`src/rtl/pavan_hbps_pkg.sv`:
```
// Shared types and constants for the handshake pulse scheduler.
// Holds the FSM state encoding, counter widths and parameter defaults.
package pavan_hbps_pkg;

    typedef enum logic [2:0] {
        ST_IDLE  = 3'd0,
        ST_FIRE  = 3'd1,
        ST_ARM   = 3'd2,
        ST_WAIT  = 3'd3,
        ST_GAP_W = 3'd4
    } state_e;

    localparam int DROP_W     = 8;
    localparam int WD_W       = 16;
    localparam int GAP_CNT_W  = 4;

    localparam int DEF_CNT_W  = 4;
    localparam int DEF_GAP    = 0;
    localparam int DEF_TO_CYC = 255;

endpackage

```
`src/rtl/pavan_hbps_pulse_scheduler_if.sv`:
```
// Event/busy/status bundle between the scheduler and its clk_a-side user.
// The master drives events, busy and clear; the scheduler is the slave.
interface pavan_hbps_pulse_scheduler_if
    import pavan_hbps_pkg::*;
#(
    parameter int CNT_W = DEF_CNT_W
);
    logic              ev_in;
    logic              busy;
    logic              clr_err;
    logic              pulse_out;
    logic [CNT_W-1:0]  pending;
    logic              full;
    logic              overflow;
    logic [DROP_W-1:0] drop_cnt;
    logic              timeout_err;

    modport master (
        output ev_in, busy, clr_err,
        input  pulse_out, pending, full, overflow, drop_cnt, timeout_err
    );

    modport slave (
        input  ev_in, busy, clr_err,
        output pulse_out, pending, full, overflow, drop_cnt, timeout_err
    );
endinterface

```
`src/rtl/pavan_sat_counter.sv`:
```
// Up/down counter that sticks at zero and at all-ones instead of wrapping.
// clr_i beats any simultaneous inc/dec.
module pavan_sat_counter #(
    parameter int W = 4
) (
    input  logic         clk,
    input  logic         rst,
    input  logic         clr_i,
    input  logic         inc_i,
    input  logic         dec_i,
    output logic [W-1:0] cnt_o
);
    localparam logic [W-1:0] CNT_MAX = '1;

    logic [W-1:0] cnt_q;
    logic [W-1:0] cnt_d;

    always_comb begin
        cnt_d = cnt_q;
        if (clr_i) begin
            cnt_d = '0;
        end else if (inc_i && !dec_i && cnt_q != CNT_MAX) begin
            cnt_d = cnt_q + 1'b1;
        end else if (dec_i && !inc_i && cnt_q != '0) begin
            cnt_d = cnt_q - 1'b1;
        end
    end

    always_ff @(posedge clk) begin
        if (rst) begin
            cnt_q <= '0;
        end else begin
            cnt_q <= cnt_d;
        end
    end

    assign cnt_o = cnt_q;
endmodule

```
`src/rtl/pavan_hbps_pulse_scheduler.sv`:
```
// Queues bursty events and issues them one at a time as single-cycle pulses,
// only while the downstream handshake synchronizer reports not-busy.
module pavan_hbps_pulse_scheduler
    import pavan_hbps_pkg::*;
#(
    parameter int CNT_W  = DEF_CNT_W,
    parameter int GAP    = DEF_GAP,
    parameter int TO_CYC = DEF_TO_CYC
) (
    input  logic                          clk_a,
    input  logic                          rst,
    pavan_hbps_pulse_scheduler_if.slave   bus
);
    localparam logic [CNT_W-1:0]     PEND_MAX = '1;
    localparam logic [WD_W-1:0]      WD_LAST  = WD_W'(TO_CYC - 1);
    localparam logic [GAP_CNT_W-1:0] GAP_LAST = GAP_CNT_W'((GAP > 0) ? GAP - 1 : 0);

    state_e                 state_q;
    logic                   pulse_q;
    logic                   ovf_q;
    logic                   to_q;
    logic [WD_W-1:0]        wd_q;
    logic [GAP_CNT_W-1:0]   gap_q;

    logic [CNT_W-1:0]       pend;
    logic [DROP_W-1:0]      drops;
    logic                   fire;
    logic                   full;
    logic                   drop;
    logic                   accept;

    // An event arriving while full survives only if a pulse frees a slot this cycle.
    assign fire   = (state_q == ST_FIRE);
    assign full   = (pend == PEND_MAX);
    assign drop   = bus.ev_in & full & ~fire;
    assign accept = bus.ev_in & ~drop;

    pavan_sat_counter #(.W(CNT_W)) u_pending (
        .clk   (clk_a),
        .rst   (rst),
        .clr_i (1'b0),
        .inc_i (accept),
        .dec_i (fire),
        .cnt_o (pend)
    );

    pavan_sat_counter #(.W(DROP_W)) u_drops (
        .clk   (clk_a),
        .rst   (rst),
        .clr_i (bus.clr_err),
        .inc_i (drop),
        .dec_i (1'b0),
        .cnt_o (drops)
    );

    always_ff @(posedge clk_a) begin
        if (rst) begin
            state_q <= ST_IDLE;
            pulse_q <= 1'b0;
            ovf_q   <= 1'b0;
            to_q    <= 1'b0;
            wd_q    <= '0;
            gap_q   <= '0;
        end else begin
            pulse_q <= 1'b0;
            case (state_q)
                ST_IDLE: begin
                    if (pend != '0 && !bus.busy) begin
                        state_q <= ST_FIRE;
                        pulse_q <= 1'b1;
                    end
                end
                ST_FIRE: state_q <= ST_ARM;
                // busy only rises the edge after the pulse, so skip one cycle
                ST_ARM:  state_q <= ST_WAIT;
                ST_WAIT: begin
                    if (!bus.busy) begin
                        wd_q    <= '0;
                        gap_q   <= '0;
                        state_q <= (GAP > 0) ? ST_GAP_W : ST_IDLE;
                    end else if (wd_q == WD_LAST) begin
                        to_q    <= 1'b1;
                        wd_q    <= '0;
                        state_q <= ST_IDLE;
                    end else begin
                        wd_q <= wd_q + 1'b1;
                    end
                end
                ST_GAP_W: begin
                    if (gap_q == GAP_LAST) begin
                        gap_q   <= '0;
                        state_q <= ST_IDLE;
                    end else begin
                        gap_q <= gap_q + 1'b1;
                    end
                end
                default: state_q <= ST_IDLE;
            endcase

            if (drop) begin
                ovf_q <= 1'b1;
            end
            if (bus.clr_err) begin
                ovf_q <= 1'b0;
                to_q  <= 1'b0;
            end
        end
    end

    assign bus.pulse_out   = pulse_q;
    assign bus.pending     = pend;
    assign bus.full        = full;
    assign bus.overflow    = ovf_q;
    assign bus.drop_cnt    = drops;
    assign bus.timeout_err = to_q;
endmodule

```
`src/flat_wrapper.sv`:
```
// flat-port wrapper written by rule: the top's interface ports become plain ports
module pavan_hbps_pulse_scheduler_flat import pavan_hbps_pkg::*;
#(
    parameter int CNT_W  = DEF_CNT_W,
    parameter int GAP    = DEF_GAP,
    parameter int TO_CYC = DEF_TO_CYC
)
  (clk_a, rst, bus_ev_in, bus_busy, bus_clr_err, bus_pulse_out, bus_pending, bus_full, bus_overflow, bus_drop_cnt, bus_timeout_err);
  pavan_hbps_pulse_scheduler_if #(.CNT_W(CNT_W)) bus_i ();
  input  logic clk_a;
  input  logic rst;
  input wire logic [$bits(bus_i.ev_in)-1:0] bus_ev_in;
  input wire logic [$bits(bus_i.busy)-1:0] bus_busy;
  input wire logic [$bits(bus_i.clr_err)-1:0] bus_clr_err;
  output wire logic [$bits(bus_i.pulse_out)-1:0] bus_pulse_out;
  output wire logic [$bits(bus_i.pending)-1:0] bus_pending;
  output wire logic [$bits(bus_i.full)-1:0] bus_full;
  output wire logic [$bits(bus_i.overflow)-1:0] bus_overflow;
  output wire logic [$bits(bus_i.drop_cnt)-1:0] bus_drop_cnt;
  output wire logic [$bits(bus_i.timeout_err)-1:0] bus_timeout_err;
  assign bus_i.ev_in = bus_ev_in;
  assign bus_i.busy = bus_busy;
  assign bus_i.clr_err = bus_clr_err;
  assign bus_pulse_out = bus_i.pulse_out;
  assign bus_pending = bus_i.pending;
  assign bus_full = bus_i.full;
  assign bus_overflow = bus_i.overflow;
  assign bus_drop_cnt = bus_i.drop_cnt;
  assign bus_timeout_err = bus_i.timeout_err;
  pavan_hbps_pulse_scheduler #(.CNT_W(CNT_W), .GAP(GAP), .TO_CYC(TO_CYC)) u_core (.clk_a(clk_a), .rst(rst), .bus(bus_i));
endmodule
```
`config.mk`:
```
export PLATFORM = asap7
export DESIGN_NAME = pavan_hbps_pulse_scheduler_flat
export DESIGN_NICKNAME = d
export VERILOG_FILES = /design/src/rtl/pavan_hbps_pkg.sv /design/src/rtl/pavan_hbps_pulse_scheduler_if.sv /design/src/rtl/pavan_sat_counter.sv /design/src/rtl/pavan_hbps_pulse_scheduler.sv /design/src/flat_wrapper.sv
export SDC_FILE = /design/constraint.sdc
export NUM_CORES = 1
export LEC_CHECK = 0
export BUFFER_PORTS_ARGS = -buffer_cell BUFx2_ASAP7_75t_R
export CORE_MARGIN = 3
export CORE_UTILIZATION = 58
export CORNER = BC
export CTS_CLUSTER_SIZE = 20
export DETAILED_ROUTE_END_ITERATION = 8
export GPL_TIMING_DRIVEN = 0
export PLACE_DENSITY_LB_ADDON = 0.2
export SLEW_MARGIN = 20
export SYNTH_ARGS = -nofsm -noshare
export SYNTH_HDL_FRONTEND = slang
export SYNTH_SLANG_ARGS = --single-unit
```
`constraint.sdc`:
```
# times in ps, capacitances in fF
create_clock -name clk_a -period 290 [get_ports clk_a]
set_input_delay 14.5 -clock clk_a [delete_from_list [all_inputs] [get_ports clk_a]]
set_output_delay 14.5 -clock clk_a [all_outputs]
set_load 2 [all_outputs]
```
* Yosys cells after proc, flatten, opt, wreduce, memory -nomap -nowiden
Cells that the tools add are included.
Word-level totals: bits of input ports 5, register bits after elaboration 38, word-level logic and storage cells 63
Cells by class: equal/unequal tests 12, bitwise logic cells 6, multiplexer cells 13, add/sub/neg operators 5, reductions and logical operators 19
Operators with widths (number):
- $mux 16 | 2
- $add 16x1->16 const B | 1
- $eq 16x8->1 const B | 1
- $mux 4 | 4
- $pmux 3 s5 | 1
- $mux 3 | 4
- $add 4x1->4 const B | 2
- $add 8x1->8 const B | 1
- $ne 8x8->1 const B | 1
- $pmux 4 s2 | 1
- $eq 3x2->1 const B | 2
- $logic_and 1x1->1 | 6
- $reduce_and 3->1 | 2
- $eq 4x4->1 const B | 1
- $logic_not 4->1 | 1
- $ne 2x1->1 const B | 2
- $ne 4x4->1 const B | 1
- $reduce_bool 2->1 | 2
- $reduce_bool 4->1 | 1
- $reduce_or 2->1 | 2
- $sub 4x1->4 const B | 1
- $and 1x1->1 | 3
- $eq 3x1->1 const B | 1
- $eq 3x3->1 const B | 1
- 7 further kinds | 11

* Logic depth before layout (Yosys ltp)
Gate-level depths: netlist of the first run.
word-level depth 10, mapped depth 7, depth with buffers taken out 5

* By module
A second synthesis of the first run with hierarchy kept.
Unflattened totals: cells, all modules 252, area, all modules 30.851 um^2
By module, submodules not included:
- pavan_hbps_pulse_scheduler | cells an instance 132, area an instance 16.125 um^2, instances 1
- pavan_sat_counter (u_core.u_drops) | cells an instance 75, area an instance 9.185 um^2, instances 1
- pavan_sat_counter (u_core.u_pending) | cells an instance 45, area an instance 5.540 um^2, instances 1

* Worst setup path after synthesis of the first run
OpenSTA, ideal clock, no wires.
path type register to register, start point register u_core.wd_q[3], end point register u_core.wd_q[15], buffers on the path 1, stages on the path, launching flop included 7, setup time 14.9 ps, arrival 208.7 ps, setup slack 66.3 ps, data required time 275.1 ps, cell sequence DFFHQNx1 OR5x1 BUFx3 OR4x2 OR5x1 XOR2x2 AND2x4
On the way: word-level cells in the longest chain between the ends 3, elaborated cells on any way between the ends 4
Ends and longest elaborated chain:
- from (decl) | line pavan_hbps_pulse_scheduler.sv:22 | logic [WD_W-1:0] wd_q;
- from (signal assigned) | line pavan_hbps_pulse_scheduler.sv:86 | wd_q <= wd_q + 1'b1;
- $add 16x1->16 or $eq 16x8->1 (tied branches) | line pavan_hbps_pulse_scheduler.sv:86, pavan_hbps_pulse_scheduler.sv:81
- $mux 16 (*) | line pavan_hbps_pulse_scheduler.sv:81 | end else if (wd_q == WD_LAST) begin
- $mux 16 (*) | line pavan_hbps_pulse_scheduler.sv:77 | if (!bus.busy) begin
Mark *: on every way between the ends. The rest lies on a longest branch, timed or not. A chain may end at the register's enable or synchronous reset.

* Final worst setup path of the first run
Ends and elaborated chain as after synthesis.

==> run metrics, run 1 <==
status=complete, no violations; # DRC=0; post-CTS setup buffer count=0; Worst-path clk slew=26 ps; clk root buf=BUFx2; Critical Path Most Common Cell=OR5x1; global placer's final weighted congestion=0.525; Initial DRC Count=76; Remaining Overflow, GRT=0; CTS tree=done; area share of the largest cell type after synthesis=36.6%; critical path required time=320 ps; Max Root-Sink Buffers=2; post-synth top area cell=DFFHQNx1; IO Port Bufs=20; first-pass GRT wire length=803 um; Clock Sinks=33; critical path endpoint category=flop; DR WL/cell=1.71 um; initial core utilization=60.7%; Synth Net Count=215; largest net degree at the start of global routing=11; Die Width=12.7 um; vias in the first global route=1805; total power=388 uW; Worst slew margin=82.9%; post-cts resize count=0; Post-Route Setup TNS=0 ps; Final setup viols=0; Max H-tree Level=2; die extent in y=12.7 um; Static Leak=0.0184 uW; Ports=21; Yosys warning count=1; Die Footprint=162 um^2; Num CTS Buffers=5; filler instances=244; Async SR Flop Fraction=0%; critical path's slowest cell=DFFHQNx1; Hold Crit Class=primary input to flop; slowest stage delay, CP=52 ps; Area Overhead vs Synth=14.0%; Worst Skew=4.48 ps; drt total wl=490 um; final hold vios=0; Netlist cell types=30; ys flop type=DFFHQNx1; hold_sp=bus_busy; register bit total from synthesis=33; crit path max fanout=7; hold buffers post-CTS=0; Reg area=9.62 um^2; Routed Antenna Nets=0; Synth area leaders=DFFHQNx1 (37%), INVx1 (5.3%), AND2x2 (4.0%); worst-margin pin slew=54.9 ps; Core Rows=24; maximum vdd drop=2.10 mV; Reg-to-Reg Start=u_core.wd_q[3]$_SDFFE_PP0P_; max-slew violation count=0; multi-input logic area=14.7 um^2; Power Density=12900 nW/um^2; crit path time final=233 ps; nets=242; post-route cell area=30.0 um^2; sequential area share after synthesis=36.6%; Worst setup SP type=flop; clock latency on the worst-skew pair=39 ps; maxcap violations=0; diodes inserted=0; Mapped Cells=210; Data arrival, critical path=263 ps; crit path cell chain=OR5x1 > BUFx3 > OR4x2 > OR5x1 > XOR2x2 > AND2x4; layout cell share with drive strength beyond 1=33.6%; highest clock rate=4.29 GHz; synthesized cell area=26.3 um^2; Syn Area/Cell=0.125 um^2; Placed Area=29.2 um^2; via count=1926; crit path from=u_core.wd_q[3]$_SDFFE_PP0P_; DR vias/cell=6.73; post-DP HPWL=376 um; Core Area=43.4 um^2; period utilisation layout=80.4%; router iterations before antenna repair=3; Total GRT Usage=3.68%; RSZ-0062 raised after global routing=no; kind of critical path=flop to flop
[cell usage in the layout (no fill, tap or decap)]
cell type,instances
OR3x1,12
BUFx2,30
OR4x2,1
AO221x1,1
AO21x1,7
OR3x2,3
OA211x2,4
AOI211x1,1
AND3x1,10
AND4x1,7
XNOR2x2,3
OR4x1,5
OAI21x1,8
AND2x2,12
OR2x2,2
OR5x1,7
BUFx4f,2
AOI21x1,6
AO32x1,3
OA21x2,10
BUFx12,1
DFFHQNx1,33
BUFx3,3
INVx1,32
NAND2x1,10
XOR2x2,4
AO33x2,1
AO31x2,3
NOR3x1,2
AND5x1,4
AND2x4,1
NOR2x1,10
[cell type report]
type | instances | share of cell area, %
sequential | 33 | 32.1
inverter | 32 | 4.66
timing repair buffer | 20 | 4.86
multi-input combinational | 137 | 48.9
clock buffer | 8 | 2.77
buffer | 8 | 2.09
tap | 48 | 4.66
[per-stage QoR]
stage / utilization (%) / worst slack, ps / hold slack [ps] / cells
floorplan: - / 66.3 / 24.0 / 210
global placement: 67.2 / 60.1 / 46.1 / 278
detailed placement: 67.2 / 57.3 / 46.4 / 278
CTS: 69.2 / 58.4 / 3.15 / 286
global route: 69.2 / 53.3 / 3.96 / 286
finish: 69.2 / 56.8 / 2.99 / 286
[per-layer routing]
layer	wire [um]	GRT usage [%]	part of all wire, %	up-vias
M1	-	-	-	792
M2	202	8.05	41	1023
M3	241	7.47	49	93
M4	30	1.04	6.1	18
M5	15	1.14	3.1	0
M6	0	0	0	0
M7	0	0	0	-
[worst max-delay path: cells and delay by family (launching register included)]
kind                      cells  cell delay, ps
and+or+nand+nor               4             124
DFF                           1              52
buffers and inverters         1              19
xor gates and xnor gates      1              27
[sequential cells by signal (all words and copies together) (netlist names)]
name,count
u_core.bus.overflow,1
u_core.bus.pulse_out,1
u_core.bus.timeout_err,1
u_core.state_q,2
u_core.u_drops.cnt_o,8
u_core.u_pending.cnt_o,4
u_core.wd_q,16
[synthesized netlist by cell type (2+ instances only)]
cell	n
NAND2x1	10
BUFx2	5
AND2x2	12
XNOR2x2	3
NOR2x1	10
BUFx3	3
NOR3x1	2
INVx1	32
AND4x1	7
OA211x2	4
AO21x1	7
OAI21x1	8
OA21x2	10
OR5x1	7
AOI21x1	6
AO32x1	3
OR3x2	3
AND3x1	10
OR2x2	2
AO31x2	3
AND5x1	4
OR3x1	12
DFFHQNx1	33
XOR2x2	4
OR4x1	5
[power by group]
part / total [uW] / switching, uW / internal [uW]
combinational: 79.3 / 42.3 / 37.0
sequential: 185 / 4.37 / 181
clock: 124 / 60.7 / 62.9
[final timing paths]
path                                      end  slack [ps]  cells after the start
max              u_core.wd_q[15]$_SDFFE_PP0P_          57                      6
min           u_core.bus.pulse_out$_SDFF_PP0_           3                      3
max reg2reg      u_core.wd_q[15]$_SDFFE_PP0P_          57                      6
min reg2reg  u_core.bus.overflow$_SDFFE_PP0P_          47                      2
[logic make-up after synthesis]
group | share of synthesized area [%]
flip-flops | 36.6
AO/OA/AOI/OAI | 19.9
buffers and inverters | 7.70
XOR/XNOR | 4.27
AND/OR/NAND/NOR | 31.5
Note: power is estimated with default switching activity, not from simulation.
==> run 2: changes to the inputs <==
==> constraint.sdc (replaced) <==
# times in ps, capacitances in fF
create_clock -name clk_a -period 230 [get_ports clk_a]
set_input_delay 11.5 -clock clk_a [delete_from_list [all_inputs] [get_ports clk_a]]
set_output_delay 11.5 -clock clk_a [all_outputs]
set_load 2 [all_outputs]
==> run metrics, run 2 (same netlist as run 1, synthesis figures left out) <==
post-cts resize count=0 (unchanged); crit path time final=227 ps (-6.53 ps); Worst-path clk slew=26 ps (about the same); initial core utilization=60.7% (unchanged); maximum vdd drop=2.65 mV (+26%); router iterations before antenna repair=3 (unchanged); max-slew violation count=0 (unchanged); Final setup viols=0 (unchanged); die extent in y=12.7 um (unchanged); Die Footprint=162 um^2 (unchanged); layout cell share with drive strength beyond 1=33.9% (+0.28 points); commonest non-fill, non-tap cell in the layout=DFFHQNx1; post-DP HPWL=376 um (unchanged); diodes inserted=0 (unchanged); sequential share of power=47.7% (about the same); Ports=21 (unchanged); clk root buf=BUFx2; clock network power share=31.8% (about the same); filler instances=243 (-0.41%); Core Rows=24 (unchanged); Data arrival, critical path=257 ps (-7 ps); Worst setup SP type=flop; Core Area=43.4 um^2 (unchanged); Total GRT Usage=3.71% (+0.034 points); status=complete, no violations; Final WS setup=3.31 ps (-53.5 ps); Clock Sinks=33 (unchanged); clock latency on the worst-skew pair=39 ps (about the same); Post-Route Setup TNS=0 ps (unchanged); maxcap violations=0 (unchanged); Routed Antenna Nets=0 (unchanged); crit path max fanout=5 (-2); global placer's final weighted congestion=0.525 (unchanged); Largest register FFs=16 (unchanged); highest clock rate=4.41 GHz (+2.9%); DR WL/cell=1.71 um (about the same); Hold Crit Class=primary input to flop; Num CTS Buffers=5 (unchanged); critical path endpoint category=flop; Initial DRC Count=86 (+13%); hold buffers post-CTS=0 (unchanged); # DRC=0 (unchanged); Worst Reg-to-Reg Cells=6 (unchanged); DR vias/cell=6.68 (-0.76%); CTS tree=done; Reg area=9.62 um^2 (unchanged); Die Width=12.7 um (unchanged); hold_sp=bus_busy; largest net degree at the start of global routing=11 (unchanged); drt total wl=492 um (+0.41%); reg2reg setup slack=3 ps (-53 ps); Worst slew margin=82.5% (-0.31 points); via count=1918 (-0.42%); Max Root-Sink Buffers=2 (unchanged); P_sw=135 uW (+26%); nets=243 (+0.41%); Max H-tree Level=2 (unchanged); Setup WS pre-CTS=-2.67 ps (-60.0 ps); Remaining Overflow, GRT=0 (unchanged); Int Power=354 uW (+26%); final hold vios=0 (unchanged); critical path required time=260 ps (-60 ps); vias in the first global route=1808 (+0.17%); total power=489 uW (+26%); Top reg by flops=u_core.wd_q; hold path depth=3 (unchanged); period utilisation layout=98.6% (+18 points); Hold Path End=u_core.bus.pulse_out$_SDFF_PP0_; multi-input logic area=14.7 um^2 (unchanged); power share of the combinational group=20.4% (about the same); Reg-to-Reg Start=u_core.wd_q[3]$_SDFFE_PP0P_; Switching Fraction=27.6% (-0.034 points); kind of critical path=flop to flop; worst-margin pin slew=55.9 ps (+1.00 ps); reg2reg end=u_core.wd_q[15]$_SDFFE_PP0P_; most frequent cells in the layout=DFFHQNx1 (33), INVx1 (32), BUFx2 (30); first-pass GRT wire length=809 um (+0.75%); RSZ-0062 raised after global routing=no; Area Overhead vs Synth=14.3%; Worst Skew=4.21 ps (-0.267 ps); Static Leak=0.0186 uW (+0.85%); IO Port Bufs=20 (unchanged); Power Density=16300 nW/um^2 (+26%)
run 2: cell type report:
type                    count  share of cell area [%]
clock buffers               8                    2.76
multi-input cells         137                    48.7
repair buffers             21                    5.14
plain buffers               8                    2.08
well taps                  48                    4.65
flip-flops and latches     33                    32.0
inverters                  32                    4.65
run 2: repair_timing:
action                                 4_1_cts  5_1_grt
endpoints found under the hold margin        0        0
setup buffers                                1        0
setup endpoints to repair                    1        0
run 2: critical path, stage by stage, from the launching register on:
cell and delay (ps):
DFFHQNx1 52, OR5x1 36, BUFx3 15, OR4x2 36, OR5x1 38, XOR2x2 27, AND2x4 13
run 2: metal layers:
| metal | global-route usage [%] | routed length (um) | vias to the layer above |
|---|---|---|---|
| M7 | 0 | 0 | - |
| M6 | 0 | 0 | 0 |
| M5 | 1.14 | 14 | 2 |
| M4 | 1.04 | 28 | 17 |
| M3 | 7.56 | 245 | 93 |
| M2 | 8.11 | 204 | 1012 |
| M1 | - | - | 794 |
run 2: power by group through the flow:
stage	Combinational, uW	Sequential (uW)	Clock, uW
2_1_floorplan	85.0	242	0
3_3_place_gp	99.8	243	0
3_5_place_dp	99.6	243	0
4_1_cts	100	234	156
5_1_grt	104	234	162
6_report	99.9	234	156
run 2: metrics by stage:
step           hold WS [ps]  cells  area, um^2  util (%)
5_1_grt               0.957    287        30.1      69.4
2_1_floorplan          21.0    210        26.3         -
4_1_cts               0.150    287        30.1      69.4
6_report              0.251    287        30.1      69.4
3_5_place_dp           44.0    278        29.2      67.2
3_3_place_gp           43.5    278        29.2      67.2
run 2: worst max path at each step:
stage	start	end	slack [ps]	cells after the start
floorplan	u_core.wd_q[3]$_SDFFE_PP0P_	u_core.wd_q[15]$_SDFFE_PP0P_	6	6
global placement	u_core.wd_q[3]$_SDFFE_PP0P_	u_core.wd_q[15]$_SDFFE_PP0P_	0.09	6
detailed placement	u_core.wd_q[0]$_SDFFE_PP0P_	u_core.wd_q[15]$_SDFFE_PP0P_	-3	6
CTS	u_core.wd_q[3]$_SDFFE_PP0P_	u_core.wd_q[15]$_SDFFE_PP0P_	5	6
global route	u_core.wd_q[3]$_SDFFE_PP0P_	u_core.wd_q[15]$_SDFFE_PP0P_	0.09	6
finish	u_core.wd_q[3]$_SDFFE_PP0P_	u_core.wd_q[15]$_SDFFE_PP0P_	3	6
